$ cat src/rtl/lattic_pkg.sv
// Shared types, frame constants and glyph helpers for the lattic_pattern frame source.
package lattic_pkg;

    typedef enum logic [1:0] {
        StIdle  = 2'd0,
        StAlarm = 2'd1,
        StTaken = 2'd2
    } state_e;

    localparam logic [63:0] PILL    = 64'h003c3c3c24183C00;
    localparam logic [63:0] GLYPH_A = 64'h0042427e42241800;
    localparam logic [63:0] GLYPH_B = 64'h1C24241C24241C00;
    localparam logic [63:0] GLYPH_C = 64'h001C220202221C00;

    // sel 3 is never latched; it maps to a blank frame for completeness.
    function automatic logic [63:0] glyph_lookup(input logic [1:0] sel);
        logic [63:0] g;
        case (sel)
            2'd0:    g = GLYPH_A;
            2'd1:    g = GLYPH_B;
            2'd2:    g = GLYPH_C;
            default: g = 64'h0;
        endcase
        return g;
    endfunction

    function automatic logic [63:0] rotate_rows(input logic [63:0] g, input logic [2:0] n);
        logic [63:0] res;
        logic [15:0] dbl;
        res = 64'h0;
        for (int k = 0; k < 8; k++) begin
            dbl = {g[8*k +: 8], g[8*k +: 8]} << n;
            res[8*k +: 8] = dbl[15:8];
        end
        return res;
    endfunction

endpackage

$ cat src/rtl/lattic_ms_tick.sv
// Free-running 1 ms tick generator: one-cycle pulse at the terminal count.
module lattic_ms_tick #(
    parameter int unsigned CLK_PER_MS = 50000
) (
    input  logic clk,
    input  logic rst_n,
    output logic o_tick
);

    localparam int unsigned CW = (CLK_PER_MS > 1) ? $clog2(CLK_PER_MS) : 1;
    localparam logic [CW-1:0] CNT_LAST = CW'(CLK_PER_MS - 1);

    logic [CW-1:0] r_cnt;
    logic          w_tick;

    assign w_tick = (r_cnt == CNT_LAST);
    assign o_tick = w_tick;

    always_ff @(posedge clk or negedge rst_n) begin
        if (!rst_n) begin
            r_cnt <= '0;
        end else if (w_tick) begin
            r_cnt <= '0;
        end else begin
            r_cnt <= r_cnt + 1'b1;
        end
    end

endmodule

$ cat src/rtl/lattic_pattern.sv
// Pill-box frame source: idle icon, blinking alarm glyph, timed green confirmation glyph.
// Optional LATTIC_SCROLL_EN rotates each green row while the confirmation glyph is shown.
module lattic_pattern
    import lattic_pkg::*;
#(
    parameter int unsigned CLK_PER_MS = 50000,
    parameter int unsigned BLINK_MS   = 250,
    parameter int unsigned TAKEN_MS   = 3000,
    parameter int unsigned SCROLL_MS  = 125
) (
    input  logic        clk,
    input  logic        rst_n,
    input  logic        alarm_req,
    input  logic [1:0]  med_sel,
    input  logic        ack,
    output logic [63:0] r_dis,
    output logic [63:0] g_dis,
    output logic        alarm_o,
    output logic [1:0]  state_o
);

    localparam int unsigned BW = (BLINK_MS > 1) ? $clog2(BLINK_MS) : 1;
    localparam int unsigned HW = (TAKEN_MS > 1) ? $clog2(TAKEN_MS) : 1;
    localparam logic [BW-1:0] BLINK_LAST = BW'(BLINK_MS - 1);
    localparam logic [HW-1:0] HOLD_LAST  = HW'(TAKEN_MS - 1);

    state_e        r_state, w_state_d;
    logic [1:0]    r_sel, w_sel_d;
    logic [BW-1:0] r_blink, w_blink_d;
    logic          r_phase, w_phase_d;
    logic [HW-1:0] r_hold, w_hold_d;
    logic [63:0]   r_red, r_green, w_red_d, w_green_d;
    logic          r_alarm, w_alarm_d;
    logic [63:0]   w_taken_glyph;
    logic          w_tick;
    logic          w_req_valid;

    lattic_ms_tick #(
        .CLK_PER_MS (CLK_PER_MS)
    ) u_ms_tick (
        .clk    (clk),
        .rst_n  (rst_n),
        .o_tick (w_tick)
    );

    assign w_req_valid = alarm_req && (med_sel != 2'd3);

    always_comb begin
        w_state_d = r_state;
        w_sel_d   = r_sel;
        w_blink_d = r_blink;
        w_phase_d = r_phase;
        w_hold_d  = r_hold;
        case (r_state)
            StIdle: begin
                if (w_req_valid) begin
                    w_state_d = StAlarm;
                    w_sel_d   = med_sel;
                    w_blink_d = '0;
                    w_phase_d = 1'b1;
                end
            end
            StAlarm: begin
                if (ack) begin
                    w_state_d = StTaken;
                    w_hold_d  = '0;
                end else if (w_tick) begin
                    if (r_blink == BLINK_LAST) begin
                        w_blink_d = '0;
                        w_phase_d = ~r_phase;
                    end else begin
                        w_blink_d = r_blink + 1'b1;
                    end
                end
            end
            StTaken: begin
                // A fresh alarm pre-empts the confirmation hold.
                if (w_req_valid) begin
                    w_state_d = StAlarm;
                    w_sel_d   = med_sel;
                    w_blink_d = '0;
                    w_phase_d = 1'b1;
                end else if (w_tick) begin
                    if (r_hold == HOLD_LAST) begin
                        w_state_d = StIdle;
                    end else begin
                        w_hold_d = r_hold + 1'b1;
                    end
                end
            end
            default: begin
                w_state_d = StIdle;
            end
        endcase
    end

`ifdef LATTIC_SCROLL_EN
    localparam int unsigned SW = (SCROLL_MS > 1) ? $clog2(SCROLL_MS) : 1;
    localparam logic [SW-1:0] SCROLL_LAST = SW'(SCROLL_MS - 1);

    logic [SW-1:0] r_scroll_cnt, w_scroll_cnt_d;
    logic [2:0]    r_offset, w_offset_d;

    always_comb begin
        w_scroll_cnt_d = r_scroll_cnt;
        w_offset_d     = r_offset;
        if ((r_state == StTaken) && (w_state_d == StTaken)) begin
            if (w_tick) begin
                if (r_scroll_cnt == SCROLL_LAST) begin
                    w_scroll_cnt_d = '0;
                    w_offset_d     = r_offset + 3'd1;
                end else begin
                    w_scroll_cnt_d = r_scroll_cnt + 1'b1;
                end
            end
        end else begin
            w_scroll_cnt_d = '0;
            w_offset_d     = 3'd0;
        end
    end

    always_ff @(posedge clk or negedge rst_n) begin
        if (!rst_n) begin
            r_scroll_cnt <= '0;
            r_offset     <= 3'd0;
        end else begin
            r_scroll_cnt <= w_scroll_cnt_d;
            r_offset     <= w_offset_d;
        end
    end

    assign w_taken_glyph = rotate_rows(glyph_lookup(w_sel_d), w_offset_d);
`else
    logic w_unused_scroll;
    assign w_unused_scroll = (SCROLL_MS == 0);
    assign w_taken_glyph   = glyph_lookup(w_sel_d);
`endif

    // Outputs are decoded from next-state so they land on the same edge as the transition.
    always_comb begin
        w_red_d   = 64'h0;
        w_green_d = PILL;
        w_alarm_d = 1'b0;
        case (w_state_d)
            StAlarm: begin
                w_red_d   = w_phase_d ? glyph_lookup(w_sel_d) : 64'h0;
                w_green_d = 64'h0;
                w_alarm_d = 1'b1;
            end
            StTaken: begin
                w_green_d = w_taken_glyph;
            end
            default: begin
                w_red_d   = 64'h0;
                w_green_d = PILL;
            end
        endcase
    end

    always_ff @(posedge clk or negedge rst_n) begin
        if (!rst_n) begin
            r_state <= StIdle;
            r_sel   <= 2'd0;
            r_blink <= '0;
            r_phase <= 1'b0;
            r_hold  <= '0;
            r_red   <= 64'h0;
            r_green <= PILL;
            r_alarm <= 1'b0;
        end else begin
            r_state <= w_state_d;
            r_sel   <= w_sel_d;
            r_blink <= w_blink_d;
            r_phase <= w_phase_d;
            r_hold  <= w_hold_d;
            r_red   <= w_red_d;
            r_green <= w_green_d;
            r_alarm <= w_alarm_d;
        end
    end

    assign r_dis   = r_red;
    assign g_dis   = r_green;
    assign alarm_o = r_alarm;
    assign state_o = r_state;

endmodule

$ cat config.mk
export PLATFORM = asap7
export DESIGN_NAME = lattic_pattern
export DESIGN_NICKNAME = d
export VERILOG_FILES = /design/src/rtl/lattic_pkg.sv /design/src/rtl/lattic_ms_tick.sv /design/src/rtl/lattic_pattern.sv
export SDC_FILE = /design/constraint.sdc
export NUM_CORES = 1
export LEC_CHECK = 0
export BUFFER_PORTS_ARGS = -buffer_cell BUFx2_ASAP7_75t_R
export CAP_MARGIN = 20
export CORE_UTILIZATION = 30
export CORNER = WC
export DETAILED_ROUTE_END_ITERATION = 16
export HOLD_SLACK_MARGIN = 3.0
export PLACE_DENSITY_LB_ADDON = 0.08
export SLEW_MARGIN = 20
export SYNTH_ARGS = -nofsm -noshare
export SYNTH_HDL_FRONTEND = slang
export SYNTH_SLANG_ARGS = --single-unit
$ cat constraint.sdc
# times in ps, capacitances in fF
create_clock -name clk -period 500 [get_ports clk]
set_clock_uncertainty 5 [all_clocks]
set_input_delay 100 -clock clk [delete_from_list [all_inputs] [get_ports clk]]
set_output_delay 100 -clock clk [all_outputs]
set_load 0.5 [all_outputs]
==> results.cfg, run 1 <==
[drt]
routed_via_density = 5.48
drc = 0
wl_um = 977
wire_per_inst_um = 1.58
ant_nets = 0
vias = 3393
drt_iter0_markers = 77
firstDrtPassIters = 3

[die]
die_y_um = 15.1
ios = 137
fp.dieArea_um2 = 227
start_util_pct = 30.4
die_w_um = 15.1
core.rowCount = 48
core-area_um2 = 169

[finish]
nFillCells = 900
area_delta_synth_final_pct = 18.2
drive_gt1_share_pct = 34.2
ff_latch_area_um2 = 23.1
instances_no_fill = 619
multi_input_area_um2 = 17.5
layout_common_cells = 101 x BUFx2, 65 x TIELOx1, 61 x DFFASRHQNx1, 61 x TIEHIx1, 45 x INVx1
mostFrequentLayoutCell = BUFx2
final_area_um2 = 60.6
final_util_pct = 35.9
antenna_cells = 0
nNetsFinal = 524

[timing]
drv_slew = 0
grt_setup_unrepaired = yes
slew_headroom_pct = 39.8
fmax_mhz = 2020
finalSetupViolations = 0
fin_hold_ws_ps = 22.3
hold_viol = 0
fin_crit_sh_pct = 98.8
tightest_slew_ps = 193
finalCriticalPeriod_ps = 494

[global_route]
grt_max_degree = 37
grt_pass1_vias = 3163
grt_pass1_wl_um = 1540
gr-total-overflow = 0
grt_usage_pct = 5.39

[placed_design]
place_hpwl_um = 772
placed_cells = 601
dpl_cell_area_um2 = 58.5
io_buffers = 71
globalplace.congestion = 0.500

[clocking]
cts-root-buf = BUFx4
h-tree-depth = 3
numCtsBuffers = 9
cts_tree = done
clk_pin_slew_worst_paths_ps = 31
ctsHoldBuffers = 0
clk_latency_ps = 91
clk_path_buf_depth = 2
cts_sinks = 61

[synthesis]
ys_seq_area_share_pct = 45.1
synth-async-reset-ratio_pct = 100
netlist_area_um2 = 51.3
ys_ff_latch = 61
yosysWarnings = 1
yosys.cell_types.count = 32
ys.flop_type = DFFASRHQNx1
avgSynthCellArea_um2 = 0.129
synth_cells = 396

[flow_run]
drv_cap = 0

[setup_path]
arrival_ps = 551
critPathSlowestCell = DFFASRHQNx1
critPathBufInv = 0
critPathMaxFanout = 4
crit_type = reg2reg
crit_family = simple AND/OR/NAND/NOR gates
required_ps = 557
end_kind = flip-flop
crit_chain = OR4x2 > OR5x2 > OR4x1 > OR5x1 > XNOR2x1 > AND2x4
critical_path.max_stage_delay_ps = 95
critPathLaunchType = flip-flop

[hold_path]
hp-class = in2async

[power]
peakVddDrop_mv = 1.70
p_per_area_nw_per_um2 = 5110
total_power_mw = 0.310
p_leak_nw = 617

[run_status]
status = completed
-- cells by family (layout without fill, tap and decap cells) --
kind of cell / Yosys count / count (layout) / synth area share [%]
xor gates and xnor gates: 14 / 14 / 4.41
other: 2 / 126 / 0.171
buffers and inverters: 163 / 166 / 20.6
AOI/OAI and AO/OA: 47 / 47 / 9.87
and+or+nand+nor: 109 / 109 / 19.9
DFF: 61 / 61 / 45.1
-- flip-flops by register name, indices dropped and copies added, names as in the netlist --
name / cells
r_dis: 7
g_dis: 13
r_hold: 12
state_o: 2
u_ms_tick.r_cnt: 16
r_phase: 1
r_blink: 8
r_sel: 2
-- path summary, 6_finish.rpt --
| kind | slack [ps] | end | cells past startpoint | startpoint |
|---|---|---|---|---|
| max reg2reg | 6 | u_ms_tick.r_cnt[15]$_DFF_PN0_ | 6 | u_ms_tick.r_cnt[0]$_DFF_PN0_ |
| min | 22 | u_ms_tick.r_cnt[6]$_DFF_PN0_ | 1 | rst_n |
| min reg2reg | 79 | r_hold[2]$_DFFE_PN0P_ | 1 | r_hold[2]$_DFFE_PN0P_ |
| min in group clk | 75 | r_phase$_DFF_PN0_ | 4 | ack |
| max | 6 | u_ms_tick.r_cnt[15]$_DFF_PN0_ | 6 | u_ms_tick.r_cnt[0]$_DFF_PN0_ |
| max in group asynchronous | 327 | r_hold[2]$_DFFE_PN0P_ | 2 | rst_n |
-- metrics by stage --
stage | worst slack (ps) | TNS, ps
detailed placement | 10.2 | 0
CTS | 5.32 | 0
finish | 6.13 | 0
global placement | 13.7 | 0
global route | -8.70 | -25.5
floorplan | -26.9 | -51.0
-- area by class of cell --
class / count / area share (%)
Clock inverter: 3 / 0.433
Multi-Input combinational cell: 170 / 28.9
Tie cell: 126 / 9.09
Tap cell: 96 / 4.62
Clock buffer: 13 / 2.86
Sequential cell: 61 / 38.1
Inverter: 46 / 3.34
Timing Repair Buffer: 104 / 12.6
-- metal layers --
metal / track usage [%] / share of wire (%) / routed length [µm] / up-vias
M7: 0 / 0 / 0 / -
M6: 0 / 0 / 0 / 0
M5: 3.21 / 7.6 / 74 / 0
M4: 2.00 / 9.3 / 91 / 86
M3: 9.63 / 45 / 439 / 217
M2: 11.9 / 38 / 372 / 1799
M1: - / - / - / 1291
-- cell usage after synthesis, types with 5 or more instances --
cell,n,area [µm²]
AND3x1,19,1.66
AO21x1,15,1.31
AND4x1,7,0.714
OAI21x1,16,1.87
BUFx2,117,8.53
OA21x2,5,0.510
OR2x2,8,0.700
DFFASRHQNx1,61,23.1
OR3x1,18,1.57
OA211x2,5,0.583
NOR2x1,13,1.14
XNOR2x2,5,0.802
XOR2x2,8,1.28
OR4x1,9,0.919
AND2x2,19,1.66
INVx1,45,1.97
-- what timing repair did --
| item | in CTS | in global routing |
|---|---|---|
| resized for setup | 0 | 0 |
| endpoints found under the setup margin | 0 | 4 |
| setup buffers | 0 | 2 |
-- worst reg2reg max path: cells and delay by family (launching register included) --
family,cells,stage delay [ps]
simple gates,5,342
flops,1,95
xor+xnor,1,25
-- report_power, final --
group	internal, mW	switching [mW]
clock network	0.0538	0.0426
registers	0.100	0.00556
logic	0.0557	0.0512
total	0.210	0.0994
No activity file was read; power rests on OpenSTA's default activity.
==> run 2, diff against run 1 <==
--- a/config.mk
+++ b/config.mk
@@ -15,4 +15,6 @@
 export SLEW_MARGIN = 20
 export SYNTH_ARGS = -nofsm -noshare
 export SYNTH_HDL_FRONTEND = slang
+export SYNTH_HIERARCHICAL = 1
+export SYNTH_MINIMUM_KEEP_SIZE = 0
 export SYNTH_SLANG_ARGS = --single-unit
==> run 2 against run 1 <==
Effect of this change: the run now ends with setup timing unresolved; via count rose by 6.7%; critical path depth rose by 4; power fell by 16%; die area rose by 5.7%; clock-buffer cell count fell by 2; sequential share of layout area fell by 2.5 points; hold slack got worse by 5.8 ps; register-to-register slack got worse by 26 ps; cell count rose by 5.7%; global-route usage rose by 0.17 points; maximum frequency fell by 5.1%; critical path type unchanged; largest power group is now registers.
==> results.cfg, run 2 <==
[clocking]
cts_sinks = 61
numCtsBuffers = 9
h-tree-depth = 3
clk_pin_slew_worst_paths_ps = 35
clk_path_buf_depth = 2
clk_latency_ps = 91
cts_tree = done
cts-root-buf = BUFx4

[timing]
fin_hold_ws_ps = 16.4
fin_crit_sh_pct = 104
drv_slew = 0
fmax_mhz = 1920
tightest_slew_ps = 134
finalSetupViolations = 19
slew_headroom_pct = 58.0
finalCriticalPeriod_ps = 520
setup_slack_ps = -20.2
hold_viol = 0
grt_setup_unrepaired = yes

[run_status]
status = complete, but fails checks
failed_checks = setup timing

[synthesis]
yosys.cell_types.count = 36
synth.area.top_cells = DFFASRHQNx1 42%, BUFx2 16%, INVx1 4.4%, AO21x1 4.3%, AND2x2 3.5%
yosys-top-cells-count = 123 x BUFx2, 61 x DFFASRHQNx1, 55 x INVx1
synth-async-reset-ratio_pct = 100
synth_cells = 431
ys_seq_area_share_pct = 42.3
netlist_area_um2 = 54.6
avgSynthCellArea_um2 = 0.127
ys.flop_type = DFFASRHQNx1
yosys.area.top_type = DFFASRHQNx1
ys_ff_latch = 61
synth_top_area_share_pct = 42.3
yosysWarnings = 33
yosysMostFrequentCell = BUFx2

[finish]
layout_common_cells = 107 x BUFx2, 65 x TIELOx1, 61 x DFFASRHQNx1, 61 x TIEHIx1, 53 x INVx1
antenna_cells = 0
area_delta_synth_final_pct = 18.7
final_area_um2 = 64.8
largest_reg_flops = 16
nNetsFinal = 557
drive_gt1_share_pct = 36.2
mostFrequentLayoutCell = BUFx2
instances_no_fill = 654
top_register = u_ms_tick/r_cnt
nFillCells = 924

[placed_design]
globalplace.congestion = 0.533
placed_cells = 626
dpl_cell_area_um2 = 61.1
place_hpwl_um = 840
io_buffers = 71
pre_cts_slack_ps = -24.5

[die]
start_util_pct = 30.7
fp.dieArea_um2 = 240
core.rowCount = 49
die_y_um = 15.5
core-area_um2 = 178
die_w_um = 15.5
ios = 137

[flow_run]
drv_cap = 0

[power]
peakVddDrop_mv = 1.17
p_int_mw = 0.169
netSwitchingPower_mw = 0.0915
p_seq_share_pct = 36.8
p_clk_share_pct = 30.5
p_leak_nw = 693
switching_share_pct = 35.1
p_per_area_nw_per_um2 = 4020
comb_power_share_pct = 32.7

[drt]
wl_m3_um = 456
wire_per_inst_um = 1.67
drc = 0
drt_iter0_markers = 121
vias = 3621
wl_m4_um = 96
highest_layer = M5
firstDrtPassIters = 2
wl_um = 1090
drt-m2-wl_um = 477
ant_nets = 0
routed_via_density = 5.54

[setup_path]
arrival_ps = 577
crit_family = simple AND/OR/NAND/NOR gates
crit_type = reg2reg
critPathBufInv = 4
crit_chain = INVx1 > OR4x1 > OR4x2 > INVx2 > INVx2 > OR4x1 > BUFx6f > NAND2x2 > AND5x1 > AO21x1
required_ps = 556
critPathLaunchType = flip-flop
critical_path.max_stage_delay_ps = 92
critPathMaxFanout = 4
critPathSlowestCell = DFFASRHQNx1
end_kind = flip-flop

[hold_path]
hp-class = in2async

[global_route]
grt_pass1_vias = 3429
gr-total-overflow = 0
grt_pass1_wl_um = 1720
grt_usage_pct = 5.57
grt_max_degree = 44
==> run 2: logic make-up (layout without fill, tap and decap cells) <==
kind of cell / count (synthesis) / after routing / share of synthesized area (%)
flip-flops: 61 / 61 / 42.3
other: 3 / 126 / 0.240
XOR/XNOR: 12 / 12 / 3.58
AND/OR/NAND/NOR: 104 / 104 / 18.1
buffers and inverters: 186 / 188 / 22.4
AO/OA/AOI/OAI: 65 / 65 / 13.3
==> run 2: final cells by class <==
cell class,count,area [µm²],share of cell area (%)
clock inverter,5,0.423,0.652
sequential,61,23.1,35.7
clock buffer,11,1.17,1.80
inverter,57,2.58,3.98
timing repair buffer,115,9.10,14.0
tap,98,2.86,4.41
multi-input combinational,181,20.1,31.0
tie,126,5.51,8.50
==> run 2: power groups by stage <==
stage               sequential, mW  clock, mW  combinational [mW]
global route                0.0967     0.0862              0.0918
finish                      0.0960     0.0795              0.0853
global placement            0.0984          0              0.0816
floorplan                   0.0958          0              0.0727
detailed placement          0.0983          0              0.0818
CTS                         0.0962     0.0823              0.0835
==> run 2: timing repair <==
item | CTS | global route
pin swaps | 4 | 1
setup endpoints to repair | 25 | 30
hold endpoints to repair | 0 | 6
setup buffers | 5 | 4
gates resized for setup | 9 | 4
hold buffers | 0 | 1
==> run 2: final timing paths <==
check                                             start                            to  slack [ps]  cells past startpoint
setup reg to reg           u_ms_tick/r_cnt[5]$_DFF_PN0_        r_blink[6]$_DFFE_PN0P_         -20                     10
setup / recovery           u_ms_tick/r_cnt[5]$_DFF_PN0_        r_blink[6]$_DFFE_PN0P_         -20                     10
hold reg to reg            u_ms_tick/r_cnt[0]$_DFF_PN0_  u_ms_tick/r_cnt[0]$_DFF_PN0_         104                      1
hold / removal                                    rst_n         r_hold[5]$_DFFE_PN0P_          16                      2
max in group asynchronous                         rst_n         r_hold[9]$_DFFE_PN0P_         339                      4
min in group clk                              alarm_req             r_phase$_DFF_PN0_          93                      3
==> run 2: per-layer routing <==
layer	global-route usage, %	vias up
M5	2.95	0
M6	0	0
M2	13.1	1956
M4	2.22	63
M1	-	1402
M3	9.42	200
M7	0	-
==> run 2: per-stage QoR <==
| step | setup TNS (ps) | util (%) | power, mW |
|---|---|---|---|
| after floorplan | -1447 | - | 0.168 |
| after global placement | -203 | 34.4 | 0.180 |
| after detailed placement | -207 | 34.4 | 0.180 |
| after CTS | -281 | 35.8 | 0.262 |
| after global routing | -626 | 36.4 | 0.275 |
| final | -195 | 36.4 | 0.261 |
==> run 3, diff against run 2 <==
--- a/config.mk
+++ b/config.mk
@@ -5,6 +5,7 @@
 export SDC_FILE = /design/constraint.sdc
 export NUM_CORES = 1
 export LEC_CHECK = 0
+export ABC_AREA = 1
 export BUFFER_PORTS_ARGS = -buffer_cell BUFx2_ASAP7_75t_R
 export CAP_MARGIN = 20
 export CORE_UTILIZATION = 30
@@ -15,6 +16,4 @@
 export SLEW_MARGIN = 20
 export SYNTH_ARGS = -nofsm -noshare
 export SYNTH_HDL_FRONTEND = slang
-export SYNTH_HIERARCHICAL = 1
-export SYNTH_MINIMUM_KEEP_SIZE = 0
 export SYNTH_SLANG_ARGS = --single-unit
==> run 3 against run 2 <==
Effect of this change: the run now ends clean; register-to-register slack better by 59 ps; sequential power rose by 24%; critical path depth is 2 lower; maximum frequency up 13%; synthesized cell count up 6.0%; sequential cell count did not move; worst setup slack improved by 59 ps; sequential share of layout area rose by 0.41 points; global-route usage fell by 0.43 points; first-iteration DRC count down 32%; synthesized area grew 3.3%; via count shrank 4.3%; critical endpoint is now r_hold[9]$_DFFE_PN0P_; largest cell class unchanged; highest routed layer unchanged.
==> results.cfg, run 3 <==
[run_status]
status = completed

[finish]
instances_no_fill = 664
nNetsFinal = 565
top_register = u_ms_tick.r_cnt
mostFrequentLayoutCell = BUFx2
antenna_cells = 0
drive_gt1_share_pct = 27.0
final_area_um2 = 64.1
layout_common_cells = 78 x BUFx2, 69 x INVx1, 65 x TIELOx1
area_delta_synth_final_pct = 13.6
largest_reg_flops = 16

[drt]
routed_via_density = 5.22
firstDrtPassIters = 3
wl_um = 982
drt_iter0_markers = 82
ant_nets = 0
wire_per_inst_um = 1.48
vias = 3466
drc = 0

[timing]
fin_crit_sh_pct = 92.3
finalSetupViolations = 0
fmax_mhz = 2170
grt_setup_unrepaired = no
drv_slew = 0
tns_ps = 0
finalCriticalPeriod_ps = 462
slew_headroom_pct = 53.5
hold_viol = 0
setup_slack_ps = 38.5
tightest_slew_ps = 149

[synthesis]
synth.area.top_cells = DFFASRHQNx1 41%, BUFx2 14%, NOR2x1 6.5%, INVx1 5.3%, OAI21x1 4.5%
ys_seq_area_share_pct = 41.0
ys.flop_type = DFFASRHQNx1
avgSynthCellArea_um2 = 0.123
yosys-top-cells-count = 111 x BUFx2, 69 x INVx1, 61 x DFFASRHQNx1
synth_cells = 457
synth_top_area_share_pct = 41.0
yosys.area.top_type = DFFASRHQNx1
synth-async-reset-ratio_pct = 100
yosys.cell_types.count = 30
netlist_area_um2 = 56.4
ys_ff_latch = 61
yosysWarnings = 1
yosysMostFrequentCell = BUFx2

[setup_path]
critPathMaxFanout = 15
r2r_setup_slack_ps = 38
timing.rr.start = u_ms_tick.r_cnt[0]$_DFF_PN0_
end_kind = flip-flop
worstRegToRegCells = 8
critPathLaunchType = flip-flop
arrival_ps = 518
required_ps = 557
crit_type = reg2reg
reg2reg_to = r_hold[9]$_DFFE_PN0P_

[die]
die_w_um = 15.7
core.rowCount = 50
ios = 137
start_util_pct = 30.6
core-area_um2 = 184
die_y_um = 15.7
fp.dieArea_um2 = 247

[global_route]
gr-total-overflow = 0
grt_usage_pct = 5.14
grt_pass1_wl_um = 1630
grt_max_degree = 35
grt_pass1_vias = 3400

[clocking]
h-tree-depth = 3
clk_latency_ps = 91
clk_pin_slew_worst_paths_ps = 35
cts_tree = done
cts-root-buf = BUFx4
postCtsSetupRepairBufs = 0
numCtsBuffers = 9
cts_sinks = 61
clk_path_buf_depth = 2
cts-resized-gates = 0
ctsHoldBuffers = 0

[flow_run]
drv_cap = 0

[placed_design]
placed_cells = 648
pre_cts_slack_ps = 38.7
place_hpwl_um = 782
dpl_cell_area_um2 = 62.4
globalplace.congestion = 0.509
io_buffers = 71

[hold_path]
hp-class = in2async

[power]
peakVddDrop_mv = 1.50
p_leak_nw = 620
p_per_area_nw_per_um2 = 5310
==> run 3: changes by cell type after synthesis, moves of 12 or more <==
cell / change
NOR2x1: +33
OR4x1: -17
NAND2x1: +16
INVx1: +14
AOI21x1: +12
BUFx2: -12
OAI21x1: +14
==> run 3: logic make-up (layout without fill, tap and decap cells) <==
family,count (synthesis),count (layout),synth area share (%)
flip-flops,61,61,41.0
other,2,126,0.155
XOR/XNOR,10,10,2.84
AO/OA/AOI/OAI,71,71,13.3
buffers and inverters,191,174,21.1
AND/OR/NAND/NOR,122,122,21.7
==> run 3: final cells by class <==
| type | instances | area [µm²] |
|---|---|---|
| tap | 100 | 2.92 |
| tie | 126 | 5.51 |
| fill | 954 | 120 |
| clock inverter | 5 | 0.408 |
| multi-input combinational | 203 | 21.3 |
| inverter | 77 | 3.54 |
| sequential | 61 | 23.1 |
| timing repair buffer | 81 | 6.01 |
| clock buffer | 11 | 1.27 |
==> run 3: how the worst max path moves through the flow <==
stage | start | to
2_1_floorplan | u_ms_tick.r_cnt[12]$_DFF_PN0_ | r_hold[1]$_DFFE_PN0P_
3_3_place_gp | med_sel[0] | g_dis[50]$_DFF_PN1_
3_5_place_dp | u_ms_tick.r_cnt[14]$_DFF_PN0_ | r_hold[9]$_DFFE_PN0P_
4_1_cts | u_ms_tick.r_cnt[0]$_DFF_PN0_ | r_hold[9]$_DFFE_PN0P_
5_1_grt | u_ms_tick.r_cnt[0]$_DFF_PN0_ | r_hold[9]$_DFFE_PN0P_
6_report | u_ms_tick.r_cnt[0]$_DFF_PN0_ | r_hold[9]$_DFFE_PN0P_
==> run 3: metrics by stage <==
step	hold slack, ps	util (%)	total power, mW
after detailed placement	81.1	33.8	0.261
after global routing	8.28	34.8	0.360
after CTS	9.91	34.8	0.346
after global placement	81.8	33.8	0.261
after floorplan	52.2	-	0.236
final	11.7	34.8	0.340
==> run 3: layer usage <==
metal	up-vias	global-route usage, %	wire length [µm]
M7	-	0	0
M6	0	0	0
M5	0	2.67	59
M4	60	2.37	113
M3	190	9.31	430
M2	1850	11.1	378
M1	1366	-	-
==> run 3: power by group <==
| part | switching [mW] | internal (mW) |
|---|---|---|
| Sequential | 0.00981 | 0.109 |
| Combinational | 0.0763 | 0.0602 |
| Clock | 0.0447 | 0.0395 |
==> run 3: critical path, cell delays in order (launching register included) <==
cell	delay, ps
DFFASRHQNx1	111
NOR2x2	47
NAND3x2	37
NOR2x2	32
NAND2x2	47
OAI21x1	31
BUFx3	55
OR2x2	48
OAI21x1	12
